==> config.mk <==
export PLATFORM = ihp-sg13g2
export DESIGN_NAME = reaction_timer
export DESIGN_NICKNAME = d
export VERILOG_FILES = /design/src/rtl/reaction_timer.sv
export SDC_FILE = /design/constraint.sdc
export NUM_CORES = 1
export LEC_CHECK = 0
export BUFFER_PORTS_ARGS = -buffer_cell sg13g2_buf_4
export CAP_MARGIN = 20
export CORE_MARGIN = 20
export CORE_UTILIZATION = 40
export DETAILED_ROUTE_END_ITERATION = 10
export SYNTH_ARGS = -nofsm -noshare
export SYNTH_HDL_FRONTEND = slang
export SYNTH_SLANG_ARGS = --single-unit
==> constraint.sdc <==
create_clock -name clk -period 2 [get_ports clk]
set_input_delay 0.2 -clock clk [delete_from_list [all_inputs] [get_ports clk]]
set_output_delay 0.2 -clock clk [all_outputs]
set_load 0.005 [all_outputs]
==> src/rtl/reaction_timer.sv <==
// Reaction-time game controller: lamp countdown, random hold-off, then a
// millisecond count of the player's response, saturating at 9999.
module reaction_timer #(
  parameter int TICKS_PER_MS = 50000,
  parameter int LAMP_MS      = 500,
  parameter int NLAMPS       = 10,
  parameter int WAIT_BASE_MS = 1000,
  parameter int WAIT_STEP_MS = 16
) (
  input  logic              clk,
  input  logic              rst_n,
  input  logic              start,
  input  logic              react,
  input  logic [6:0]        rnd,
  output logic [NLAMPS-1:0] ledr,
  output logic [15:0]       time_ms,
  output logic              time_valid,
  output logic              early,
  output logic              busy
);

  localparam int PW   = (TICKS_PER_MS > 1) ? $clog2(TICKS_PER_MS) : 1;
  localparam int LW   = (LAMP_MS > 1) ? $clog2(LAMP_MS) : 1;
  localparam int WMAX = WAIT_BASE_MS + 127 * WAIT_STEP_MS;
  localparam int WW   = ($clog2(WMAX + 1) > 14) ? $clog2(WMAX + 1) : 14;
  localparam logic [15:0] TIME_MAX = 16'd9999;

  typedef enum logic [2:0] {
    S_IDLE, S_LIGHTS, S_WAIT, S_TIMING, S_DONE, S_FALSE
  } state_t;

  state_t            state_reg, state_next;
  logic [PW-1:0]     presc_reg, presc_next;
  logic [LW-1:0]     lamp_ms_reg, lamp_ms_next;
  logic [WW-1:0]     wait_reg, wait_next;
  logic [NLAMPS-1:0] ledr_reg, ledr_next;
  logic [15:0]       time_reg, time_next;
  logic              valid_reg, valid_next;
  logic              early_reg, early_next;
  logic              busy_reg, busy_next;

  logic              ms_tick;
  logic [15:0]       time_inc;
  logic [WW-1:0]     wait_load;
  logic [NLAMPS-1:0] alt_mask;

  // False-start pattern: every odd lamp lit.
  for (genvar gi = 0; gi < NLAMPS; gi++) begin : g_alt
    assign alt_mask[gi] = ((gi % 2) == 1);
  end

  assign ms_tick   = (presc_reg == PW'(TICKS_PER_MS - 1));
  assign time_inc  = time_reg + 16'd1;
  assign wait_load = WW'(WAIT_BASE_MS) + WW'(rnd) * WW'(WAIT_STEP_MS);

  always_comb begin
    state_next   = state_reg;
    presc_next   = presc_reg;
    lamp_ms_next = lamp_ms_reg;
    wait_next    = wait_reg;
    ledr_next    = ledr_reg;
    time_next    = time_reg;
    valid_next   = 1'b0;
    early_next   = early_reg;
    busy_next    = busy_reg;

    case (state_reg)
      S_IDLE: if (start) state_next = S_LIGHTS;
      S_LIGHTS: begin
        if (react) begin
          state_next = S_FALSE;
        end else if (ms_tick) begin
          if (lamp_ms_reg == LW'(LAMP_MS - 1)) begin
            lamp_ms_next = '0;
            if (ledr_reg[NLAMPS-1]) state_next = S_WAIT;
            else ledr_next = (ledr_reg << 1) | NLAMPS'(1);
          end else begin
            lamp_ms_next = lamp_ms_reg + LW'(1);
          end
        end
      end
      S_WAIT: begin
        if (react) begin
          state_next = S_FALSE;
        end else if (ms_tick) begin
          if (wait_reg <= WW'(1)) state_next = S_TIMING;
          else wait_next = wait_reg - WW'(1);
        end
      end
      S_TIMING: begin
        // A tick in the same cycle as react is counted before stopping.
        if (ms_tick) time_next = time_inc;
        if (react || (ms_tick && time_inc == TIME_MAX)) state_next = S_DONE;
      end
      S_DONE, S_FALSE: if (start) state_next = S_LIGHTS;
      default: state_next = S_IDLE;
    endcase

    // Entry actions; the prescaler restarts so each state begins on a full ms.
    if (state_next != state_reg) begin
      presc_next   = '0;
      lamp_ms_next = '0;
      case (state_next)
        S_LIGHTS: begin
          ledr_next  = NLAMPS'(1);
          time_next  = '0;
          early_next = 1'b0;
        end
        S_WAIT:   wait_next = wait_load;
        S_TIMING: begin
          ledr_next = '0;
          time_next = '0;
        end
        S_DONE: begin
          ledr_next  = '0;
          valid_next = 1'b1;
        end
        S_FALSE: begin
          ledr_next  = alt_mask;
          time_next  = '0;
          early_next = 1'b1;
        end
        default: ledr_next = '0;
      endcase
    end else begin
      presc_next = ms_tick ? '0 : presc_reg + PW'(1);
    end

    busy_next = (state_next == S_LIGHTS) || (state_next == S_WAIT) ||
                (state_next == S_TIMING);
  end

  always_ff @(posedge clk or negedge rst_n) begin
    if (!rst_n) begin
      state_reg   <= S_IDLE;
      presc_reg   <= '0;
      lamp_ms_reg <= '0;
      wait_reg    <= '0;
      ledr_reg    <= '0;
      time_reg    <= '0;
      valid_reg   <= 1'b0;
      early_reg   <= 1'b0;
      busy_reg    <= 1'b0;
    end else begin
      state_reg   <= state_next;
      presc_reg   <= presc_next;
      lamp_ms_reg <= lamp_ms_next;
      wait_reg    <= wait_next;
      ledr_reg    <= ledr_next;
      time_reg    <= time_next;
      valid_reg   <= valid_next;
      early_reg   <= early_next;
      busy_reg    <= busy_next;
    end
  end

  assign ledr       = ledr_reg;
  assign time_ms    = time_reg;
  assign time_valid = valid_reg;
  assign early      = early_reg;
  assign busy       = busy_reg;

endmodule

==> After elaboration in Yosys (flattened, before gate mapping) <==
Index checks and enable logic that the tools add are counted.
Widths: inputs -> output; s select.
{ "classes": {"n_addsub": 5, "order_cmp": 1, "eq_ne": 15, "mux": 37, "n_reduce_logical": 12} }
{ "op_table": {"columns": ["cell", "count"], "rows": [
  ["$mux 16", 6],
  ["$mux 14", 6],
  ["$mux 10", 6],
  ["$mux 9", 5],
  ["$add 16x1->16 const B", 2],
  ["$pmux 10 s3", 1],
  ["$mux 3", 9],
  ["$eq 16x14->1 const B", 1],
  ["$eq 16x16->1 const B", 1],
  ["$le 14x1->1 const B", 1],
  ["$sub 14x1->14 const B", 1],
  ["$add 10x11->12 const A", 1],
  ["$eq 3x2->1 const B", 4],
  ["$eq 3x3->1 const B", 4],
  ["$pmux 3 s4", 1],
  ["$add 9x1->9 const B", 1],
  ["$eq 9x9->1 const B", 1],
  ["$eq 3x1->1 const B", 2],
  ["$reduce_bool 2->1", 3],
  ["$reduce_or 3->1", 2],
  ["$logic_not 3->1", 1],
  ["$logic_or 1x1->1", 3],
  ["$ne 3x3->1", 1],
  ["$reduce_and 3->1", 1],
  ["5 further kinds", 6]
]} }
{ "word_totals": {"regBits": 71, "in_bits": 11, "out_inout_bits": 29} }

==> Depth between registers and ports, before layout <==
Gate-level depths: netlist of the first run.
{ "depth": {"ltp_word": 10, "mapped_depth": 12, "ltp_nobuf": 7} }

==> Least setup slack after synthesis of the first run <==
Ideal clock, no wire load.
{ "synth_path": {"kind": "reg2reg", "startpoint": "reg presc_reg[8]", "endpoint": "reg ledr_reg[3], in the netlist ledr[3]", "setup_time_ps": 119, "t_arrival_ps": 1381, "slack_ps": 500, "stages_incl_launch_ff": 10, "path_buffers": 3, "period_less_slack_ps": 1500, "cell_sequence": "dfrbpq_1 -> and2_1 -> buf_1 -> and4_1 -> nand4_1 -> buf_1 -> nor4_1 -> buf_1 -> mux2_1 -> a21o_1"} }
{ "synth_between": {"elab_chain_cells": 8, "elab_cells_between_ends": 18, "classes_between": "eq/ne: 5; mux: 11; reduce/logical: 2"} }
{ "synth_lines": {"columns": ["element", "line_no", "text"], "rows": [
  ["from (decl)", "33", "logic [PW-1:0] presc_reg, presc_next;"],
  ["from (signal assigned)", "146", "presc_reg <= presc_next;"],
  ["$eq 16x16->1 *", "52", "assign ms_tick = (presc_reg == PW'(TICKS_PER_MS - 1));"],
  ["$logic_and 1x1->1", "93", "if (react || (ms_tick && time_inc == TIME_MAX)) state_next = S_DONE;"],
  ["$logic_or 1x1->1", "93", null],
  ["$mux 3", "93", null],
  ["$pmux 3 s4", "67", "case (state_reg)"],
  ["$eq 3x3->1, or another cell as far along", "103", "case (state_next)"],
  ["$pmux 10 s3", "103", null],
  ["$mux 10 *", "100", "if (state_next != state_reg) begin"],
  ["via ledr_next[3]", "36", "logic [NLAMPS-1:0] ledr_reg, ledr_next;"],
  ["to (signal assigned)", "149", "ledr_reg <= ledr_next;"],
  ["to (decl)", "36", null]
]} }
The timed path passes the listed nets; every way through them passes the cells marked *.
A chain may end at the register's enable or synchronous reset.

==> Worst setup path after layout of the first run <==
{ "layout_path": {"startpoint": "reg time_reg[10], in the netlist time_ms[10]", "endpoint": "reg time_reg[15], in the netlist time_ms[15]"} }
{ "layout_between": {"elab_chain_cells": 10, "elab_cells_between_ends": 15, "classes_between": "add/sub: 1; eq/ne: 5; mux: 6; reduce/logical: 3"} }
{ "layout_lines": {"columns": ["element", "line_no", "text"], "rows": [
  ["from (decl)", "37", "logic [15:0] time_reg, time_next;"],
  ["from (signal assigned)", "150", "time_reg <= time_next;"],
  ["$add 16x1->16 *", "53", "assign time_inc = time_reg + 16'd1;"],
  ["$eq 16x14->1", "93", null],
  ["$logic_and 1x1->1", "93", null],
  ["$logic_or 1x1->1", "93", null],
  ["$mux 3", "93", null],
  ["$pmux 3 s4", "67", null],
  ["$eq 3x1->1, or another cell as far along", "103", null],
  ["$reduce_or 3->1 (no line)", null, null],
  ["$mux 16", "103", null],
  ["$mux 16 *", "100", null],
  ["via time_next[15]", "37", null]
]} }
Marks and branches as above.

==> metrics.txt, run 1 <==
# TYPE chip_impl_metric gauge
chip_impl_info{name="timing.critical_path.max_delay_family",value="simple AND/OR/NAND/NOR gates"} 1
chip_impl_metric{name="synth-seq-cells",unit=""} 71
chip_impl_metric{name="pwr_density_cell",unit="mW/mm²"} 388.1
chip_impl_metric{name="synth.lib_cells_used.distinct",unit=""} 32
chip_impl_metric{name="port_buffers",unit=""} 39
chip_impl_metric{name="totalWireLength",unit="µm"} 12420
chip_impl_metric{name="yosysSeqAreaShare",unit="%"} 47.96
chip_impl_metric{name="setup_tns",unit="ns"} 0
chip_impl_metric{name="number_of_buffers_created_by_cts",unit=""} 17
chip_impl_metric{name="cts-resized-gates",unit=""} 0
chip_impl_metric{name="number_of_primary_i_o_pins",unit=""} 40
chip_impl_metric{name="cts-hold-fix-buffers",unit=""} 0
chip_impl_info{name="worstPathCellList",value="nand2_1 > nor4_1 > nand4_1 > o21ai_1 > o21ai_1 > nor2b_1 > buf_1 > nor2_1"} 1
chip_impl_metric{name="hold_slack",unit="ns"} 0.02567
chip_impl_metric{name="route.detailed.drc",unit=""} 0
chip_impl_metric{name="tap-cell-count",unit=""} 0
chip_impl_metric{name="worstPathBufferInverterCount",unit=""} 1
chip_impl_metric{name="die_area",unit="mm²"} 0.03050
chip_impl_metric{name="fin_crit_sh",unit="%"} 88.28
chip_impl_metric{name="cp.arrival",unit="ns"} 1.98
chip_impl_metric{name="post_drt_wl_per_cell",unit="µm"} 24.39
chip_impl_info{name="clock_tree_from_tritoncts",value="done"} 1
chip_impl_metric{name="crit_fanout",unit=""} 8
chip_impl_info{name="global_route.peak_usage_layer",value="Metal2"} 1
chip_impl_metric{name="synth_warnings",unit=""} 1
chip_impl_metric{name="clk-insertion-delay-late",unit="ns"} 0.34
chip_impl_metric{name="place_congestion",unit=""} 0.4925
chip_impl_metric{name="design.final.nets",unit=""} 513
chip_impl_metric{name="syn_area_per_cell",unit="µm²"} 16.41
chip_impl_metric{name="timing.fmax",unit="MHz"} 566.4
chip_impl_metric{name="first_pass_grt_wire_length",unit="µm"} 20070
chip_impl_metric{name="netlist_area_before_placement",unit="mm²"} 0.007252
chip_impl_metric{name="post_route_cells_drive_above_1_share",unit="%"} 13.95
chip_impl_info{name="criticalPathCategory",value="reg -> reg"} 1
chip_impl_metric{name="max_cap_viol_count",unit=""} 0
chip_impl_metric{name="ant_nets",unit=""} 0
chip_impl_metric{name="grt_start_max_net_pins",unit=""} 17
chip_impl_metric{name="cts-htree-levels",unit=""} 4
chip_impl_metric{name="grt.metal3_usage",unit="%"} 9.058
chip_impl_metric{name="longest_individual_stage_delay_on_the_worst_path",unit="ns"} 0.28
chip_impl_metric{name="finalHoldViolations",unit=""} 0
chip_impl_metric{name="grt.metal2_usage",unit="%"} 14.13
chip_impl_metric{name="cp_data_required_time",unit="ns"} 2.21
chip_impl_metric{name="floorplan.initialDensity",unit="%"} 41.99
chip_impl_metric{name="route.vias.total",unit=""} 3182
chip_impl_metric{name="first_global_vias",unit=""} 3311
chip_impl_metric{name="dieWidth",unit="µm"} 174.7
chip_impl_metric{name="syn_nets",unit=""} 453
chip_impl_metric{name="clock_skew",unit="ns"} 0.005699
chip_impl_info{name="outcome",value="finished, violations left"} 1
chip_impl_metric{name="n_antenna_cell",unit=""} 0
chip_impl_metric{name="avgViaCountPerCell",unit=""} 6.251
chip_impl_metric{name="path_depth",unit=""} 8
chip_impl_info{name="cts_root_buf",value="buf_4"} 1
chip_impl_metric{name="count_of_clock_tree_sinks",unit=""} 71
chip_impl_metric{name="whs_path_cells",unit=""} 2
chip_impl_metric{name="timing.final.crit_period",unit="ns"} 1.766
chip_impl_metric{name="floorplan.core_area",unit="mm²"} 0.01727
chip_impl_info{name="critPathCaptureType",value="register"} 1
chip_impl_metric{name="floorplan.rows",unit=""} 34
chip_impl_info{name="startpoint_type",value="register"} 1
chip_impl_info{name="grt_setup_unrepaired",value="no"} 1
chip_impl_metric{name="synth_cells",unit=""} 442
chip_impl_metric{name="number_of_max_fanout_violations_in_the_final_report",unit=""} 1
chip_impl_metric{name="slew_viol_final",unit=""} 0
chip_impl_metric{name="dieHeight",unit="µm"} 174.7
chip_impl_metric{name="antenna_found_initial",unit=""} 0
chip_impl_metric{name="syn2layout_area_growth",unit="%"} 12.73
chip_impl_info{name="violated_checks",value="fanout limit"} 1
chip_impl_info{name="worstHoldPathType",value="in -> reg"} 1
chip_impl_metric{name="worst_slew_margin_rel",unit="%"} 87.44
chip_impl_metric{name="setup_viol",unit=""} 0
chip_impl_metric{name="power.static_leakage",unit="nW"} 604.9
chip_impl_metric{name="pin_slew_with_the_least_headroom_to_its_limit",unit="ns"} 0.3150
chip_impl_metric{name="dr.pass1.iters",unit=""} 4
chip_impl_metric{name="grt_use_total",unit="%"} 5.651
chip_impl_metric{name="grt_use_metal4",unit="%"} 0
chip_impl_metric{name="vdd_ir_drop_max",unit="mV"} 4.502
chip_impl_info{name="worst_path_max_delay_cell",value="nor4_1"} 1
chip_impl_metric{name="first_iter_violations",unit=""} 186
chip_impl_metric{name="worstRegToRegCells",unit=""} 8
chip_impl_metric{name="cts_setup_buffers",unit=""} 0
chip_impl_metric{name="dp_hpwl",unit="µm"} 9647
chip_impl_metric{name="ff_to_ff_setup_slack",unit="ns"} 0.23
chip_impl_metric{name="grt_overflow",unit=""} 0
chip_impl_metric{name="clkTransAtPathRegs",unit="ns"} 0.03
chip_impl_info{name="crit_path_top_cell_by_count",value="o21ai_1"} 1
chip_impl_metric{name="max-clock-path-buffers",unit=""} 2
-- layout make-up --
type,count,area (µm²)
Fill cell,1040,9097
Sequential cell,71,3478
Multi-Input combinational cell,327,3378
Timing Repair Buffer,70,796.5
Clock buffer,17,391.9
Inverter,15,81.65
Clock inverter,9,48.99
-- worst register-to-register path, stage delays in order (launching register included) --
cell and delay [ns]:
dfrbpq_1 0.21, nand2_1 0.16, nor4_1 0.28, nand4_1 0.16, o21ai_1 0.22, o21ai_1 0.19
nor2b_1 0.12, buf_1 0.24, nor2_1 0.08
-- report_power, final --
part	switching, W	total (W)	internal (W)
clock network	0.000388	0.00100	0.000616
registers	0.0000254	0.00199	0.00197
logic	0.0000933	0.000177	0.0000840
total	0.000506	0.00317	0.00267
-- through the flow --
step / power, W / instances / worst slack (ns) / util [%] / cell area, µm²
3_3_place_gp: 0.002190 / 483 / 0.2903 / 44.78 / 7735
5_1_grt: 0.003268 / 509 / 0.06491 / 47.33 / 8176
2_1_floorplan: 0.002111 / 442 / 0.4996 / - / 7252
3_5_place_dp: 0.002193 / 483 / 0.2632 / 44.78 / 7735
4_1_cts: 0.003196 / 509 / 0.2584 / 47.33 / 8176
6_report: 0.003173 / 509 / 0.2344 / 47.33 / 8176
-- synthesized netlist by cell type (all sizes together) --
master	instances	area, µm²
inv	15	81.65
a21o	12	152.4
nand4	14	152.4
or2	9	81.65
nor4	14	163.3
or4	3	43.55
and2	15	136.1
nand2	27	196.0
xnor2	29	420.9
mux2	9	163.3
buf	29	313.9
nor3	22	206.8
or3	2	25.40
nor2b	10	90.72
and4	6	87.09
a21oi	10	90.72
dfrbpq	71	3478
a22oi	3	32.55
nand3	18	163.3
xor2	19	275.8
o21ai	25	226.8
nand2b	13	117.9
and3	4	50.80
a221oi	1	14.52
nor2	62	486.3
-- cells in the final DEF, fill, tap and decap left out, types with 18 or more instances in the layout --
master	synthesis	routed
nor2_1	52	52
xor2_1	19	19
nor3_1	21	21
dfrbpq_1	71	71
nand2_1	27	27
buf_4	4	40
o21ai_1	25	25
inv_1	15	24
buf_1	20	28
nand3_1	18	18
xnor2_1	29	29
-- metal layers --
layer	wire length (µm)	part of all wire (%)	up-vias
Metal1	-	-	1685
Metal2	6799	55	1443
Metal3	5369	43	52
Metal4	220	1.8	2
Metal5	28	0.23	-
-- final timing paths --
check	start	to
hold reg to reg	wait_reg[13]	wait_reg[13]
hold / removal	rnd[1]	wait_reg[5]
setup reg to reg	time_ms[10]	time_ms[15]
max in group asynchronous	rst_n	time_ms[7]
min in group asynchronous	rst_n	early
setup / recovery	time_ms[10]	time_ms[15]
-- kinds of logic (layout without fill, tap and decap cells) --
family	Yosys count	count (layout)	share of synthesized area (%)
AND/OR/NAND/NOR	219	219	27.60
flip-flops	71	71	47.96
AO/OA/AOI/OAI	51	51	7.129
XOR/XNOR	48	48	9.607
buffers and inverters	44	111	5.454
multiplexers	9	9	2.252
No activity file was read; power rests on OpenSTA's default activity.
==> run 2: changes to the inputs <==
CAP_MARGIN = unset   (was 20)
CORE_ASPECT_RATIO = 0.6   (was unset)
SLEW_MARGIN = 20   (was unset)
==> metrics.txt, run 2 (synthesis gave the netlist of run 1 again) <==
# TYPE chip_impl_metric gauge
chip_impl_metric{name="number_of_primary_i_o_pins",unit=""} 40
chip_impl_metric{name="grt.metal3_usage",unit="%"} 11.27
chip_impl_info{name="crit_path_top_cell_by_count",value="o21ai_1"} 1
chip_impl_metric{name="power_frac_clock",unit="%"} 44.0
chip_impl_metric{name="number_of_buffers_created_by_cts",unit=""} 17
chip_impl_metric{name="cts-resized-gates",unit=""} 0
chip_impl_info{name="worst_hold_path.endpoint",value="wait_reg[5]"} 1
chip_impl_info{name="critPathCaptureType",value="register"} 1
chip_impl_info{name="crit-reg2reg-launch",value="time_ms[1]"} 1
chip_impl_metric{name="number_of_max_fanout_violations_in_the_final_report",unit=""} 1
chip_impl_metric{name="slew_viol_final",unit=""} 0
chip_impl_info{name="violated_checks",value="fanout limit"} 1
chip_impl_metric{name="finalHoldViolations",unit=""} 0
chip_impl_metric{name="max-clock-path-buffers",unit=""} 2
chip_impl_metric{name="floorplan.core_area",unit="mm²"} 0.01703
chip_impl_metric{name="post_drt_wl_per_cell",unit="µm"} 24.86
chip_impl_metric{name="power.switching",unit="W"} 0.0006091
chip_impl_info{name="global_route.peak_usage_layer",value="Metal3"} 1
chip_impl_metric{name="whs_path_cells",unit=""} 2
chip_impl_metric{name="vdd_ir_drop_max",unit="mV"} 10.09
chip_impl_metric{name="n_antenna_cell",unit=""} 0
chip_impl_metric{name="grt_start_max_net_pins",unit=""} 17
chip_impl_metric{name="ant_nets",unit=""} 0
chip_impl_metric{name="totalWireLength",unit="µm"} 12560
chip_impl_metric{name="first_iter_violations",unit=""} 125
chip_impl_metric{name="clock_skew",unit="ns"} 0.01297
chip_impl_metric{name="cp_data_required_time",unit="ns"} 2.18
chip_impl_metric{name="grt_use_total",unit="%"} 5.639
chip_impl_metric{name="timing.final.crit_period",unit="ns"} 1.814
chip_impl_metric{name="pin_slew_with_the_least_headroom_to_its_limit",unit="ns"} 0.2913
chip_impl_info{name="criticalPathCategory",value="reg -> reg"} 1
chip_impl_metric{name="avgViaCountPerCell",unit=""} 6.115
chip_impl_metric{name="comb_power_share",unit="%"} 4.5
chip_impl_metric{name="design.final.nets",unit=""} 509
chip_impl_metric{name="timing.fmax",unit="MHz"} 551.2
chip_impl_metric{name="grt_overflow",unit=""} 0
chip_impl_info{name="layout_common_cells",value="dfrbpq_1 (71), nor2_1 (52), buf_4 (39), xnor2_1 (29)"} 1
chip_impl_metric{name="port_buffers",unit=""} 39
chip_impl_info{name="clock_tree_from_tritoncts",value="done"} 1
chip_impl_metric{name="count_of_clock_tree_sinks",unit=""} 71
chip_impl_metric{name="finalPower",unit="W"} 0.003870
chip_impl_metric{name="final.fill_count",unit=""} 975
chip_impl_info{name="reg2reg_to",value="time_ms[7]"} 1
chip_impl_metric{name="route.detailed.drc",unit=""} 0
chip_impl_metric{name="worst_slew_margin_rel",unit="%"} 88.38
chip_impl_metric{name="pwr_density_cell",unit="mW/mm²"} 455.4
chip_impl_metric{name="longest_individual_stage_delay_on_the_worst_path",unit="ns"} 0.27
chip_impl_metric{name="cts-hold-fix-buffers",unit=""} 0
chip_impl_metric{name="post_route_cells_drive_above_1_share",unit="%"} 13.47
chip_impl_metric{name="first_pass_grt_wire_length",unit="µm"} 20180
chip_impl_info{name="startpoint_type",value="register"} 1
chip_impl_metric{name="hold_slack",unit="ns"} 0.06803
chip_impl_metric{name="syn2layout_area_growth",unit="%"} 17.19
chip_impl_metric{name="seq_power_share",unit="%"} 51.5
chip_impl_metric{name="floorplan.initialDensity",unit="%"} 42.58
chip_impl_metric{name="dr.pass1.iters",unit=""} 4
chip_impl_metric{name="crit_fanout",unit=""} 7
chip_impl_metric{name="die_area",unit="mm²"} 0.03086
chip_impl_metric{name="antenna_found_initial",unit=""} 0
chip_impl_metric{name="p_int",unit="W"} 0.003261
chip_impl_info{name="mostFrequentLayoutCell",value="dfrbpq_1"} 1
chip_impl_metric{name="regArea",unit="mm²"} 0.003478
chip_impl_info{name="worst_path_max_delay_cell",value="nor4_1"} 1
chip_impl_metric{name="worstRegToRegCells",unit=""} 8
chip_impl_metric{name="floorplan.rows",unit=""} 26
chip_impl_info{name="grt_setup_unrepaired",value="no"} 1
chip_impl_metric{name="grt_use_metal4",unit="%"} 0
chip_impl_info{name="outcome",value="finished, violations left"} 1
chip_impl_metric{name="power.static_leakage",unit="nW"} 586.4
chip_impl_info{name="worstPathCellList",value="nand3_1 > nor4_1 > nand4_1 > o21ai_1 > o21ai_1 > nor2b_1 > buf_1 > nor2_2"} 1
chip_impl_metric{name="ff_to_ff_setup_slack",unit="ns"} 0.19
chip_impl_info{name="min-delay-start",value="rnd[1]"} 1
chip_impl_metric{name="setup_tns",unit="ns"} 0
chip_impl_metric{name="clk-insertion-delay-late",unit="ns"} 0.30
chip_impl_metric{name="clkTransAtPathRegs",unit="ns"} 0.03
chip_impl_metric{name="grt.metal2_usage",unit="%"} 11.20
chip_impl_info{name="cts_root_buf",value="buf_8"} 1
chip_impl_metric{name="setup_viol",unit=""} 0
chip_impl_metric{name="cp.arrival",unit="ns"} 1.99
chip_impl_metric{name="dieWidth",unit="µm"} 213.8
chip_impl_metric{name="dieHeight",unit="µm"} 144.3
chip_impl_metric{name="combined_area_of_the_multi_input_logic_cells",unit="mm²"} 0.003378
chip_impl_metric{name="dp_hpwl",unit="µm"} 9819
chip_impl_info{name="worstHoldPathType",value="in -> reg"} 1
chip_impl_metric{name="tap-cell-count",unit=""} 0
chip_impl_metric{name="fin_crit_sh",unit="%"} 90.71
chip_impl_metric{name="place_congestion",unit=""} 0.4903
chip_impl_metric{name="cts-htree-levels",unit=""} 4
chip_impl_metric{name="route.vias.total",unit=""} 3088
chip_impl_metric{name="first_global_vias",unit=""} 3331
chip_impl_metric{name="max_cap_viol_count",unit=""} 0
chip_impl_metric{name="power.switching_fraction",unit="%"} 15.74
chip_impl_metric{name="cts_setup_buffers",unit=""} 0
[run 2: critical path, delay by kind of cell (launching register included)]
kind            cells  cell delay, ns
flops               1            0.24
compound gates      2            0.40
simple gates        5            0.82
buf+inv             1            0.23
[run 2: routing by layer]
metal | wire, µm | up-vias
Metal1 | - | 1668
Metal2 | 5736 | 1396
Metal3 | 6738 | 24
Metal4 | 80 | 0
Metal5 | 0 | -
[run 2: worst max-delay path by stage]
stage                              start          end  slack, ns  depth (start not counted)
after floorplan             presc_reg[8]      ledr[3]       0.50                          9
after global routing         time_ms[10]  time_ms[15]      0.007                          8
final                         time_ms[1]   time_ms[7]       0.19                          8
after global placement    lamp_ms_reg[4]   time_ms[0]       0.24                          8
after detailed placement    presc_reg[0]   time_ms[0]       0.24                          8
after CTS                   presc_reg[2]   time_ms[0]       0.23                          8
[run 2: stage by stage]
stage / utilization [%] / cell area (µm²) / worst slack (ns) / cells
3_3_place_gp: 45.22 / 7700 / 0.2420 / 479
2_1_floorplan: - / 7252 / 0.4996 / 442
4_1_cts: 49.90 / 8499 / 0.2333 / 505
6_report: 49.90 / 8499 / 0.1859 / 505
5_1_grt: 49.90 / 8499 / 0.006772 / 505
3_5_place_dp: 45.22 / 7700 / 0.2380 / 479
[run 2: area by class of cell]
type                            count  area share [%]
Sequential cell                    71           40.93
Inverter                           15          0.9607
Clock buffer                       17           8.817
Timing Repair Buffer               66           8.967
Clock inverter                      9          0.5764
Multi-Input combinational cell    327           39.75
[run 2: power groups by stage]
stage          Sequential, W  Combinational (W)  Clock [W]
6_report             0.00199           0.000175    0.00170
5_1_grt              0.00200           0.000194    0.00180
4_1_cts              0.00199           0.000180    0.00173
3_5_place_dp         0.00201           0.000178          0
3_3_place_gp         0.00201           0.000177          0
2_1_floorplan        0.00200           0.000108          0
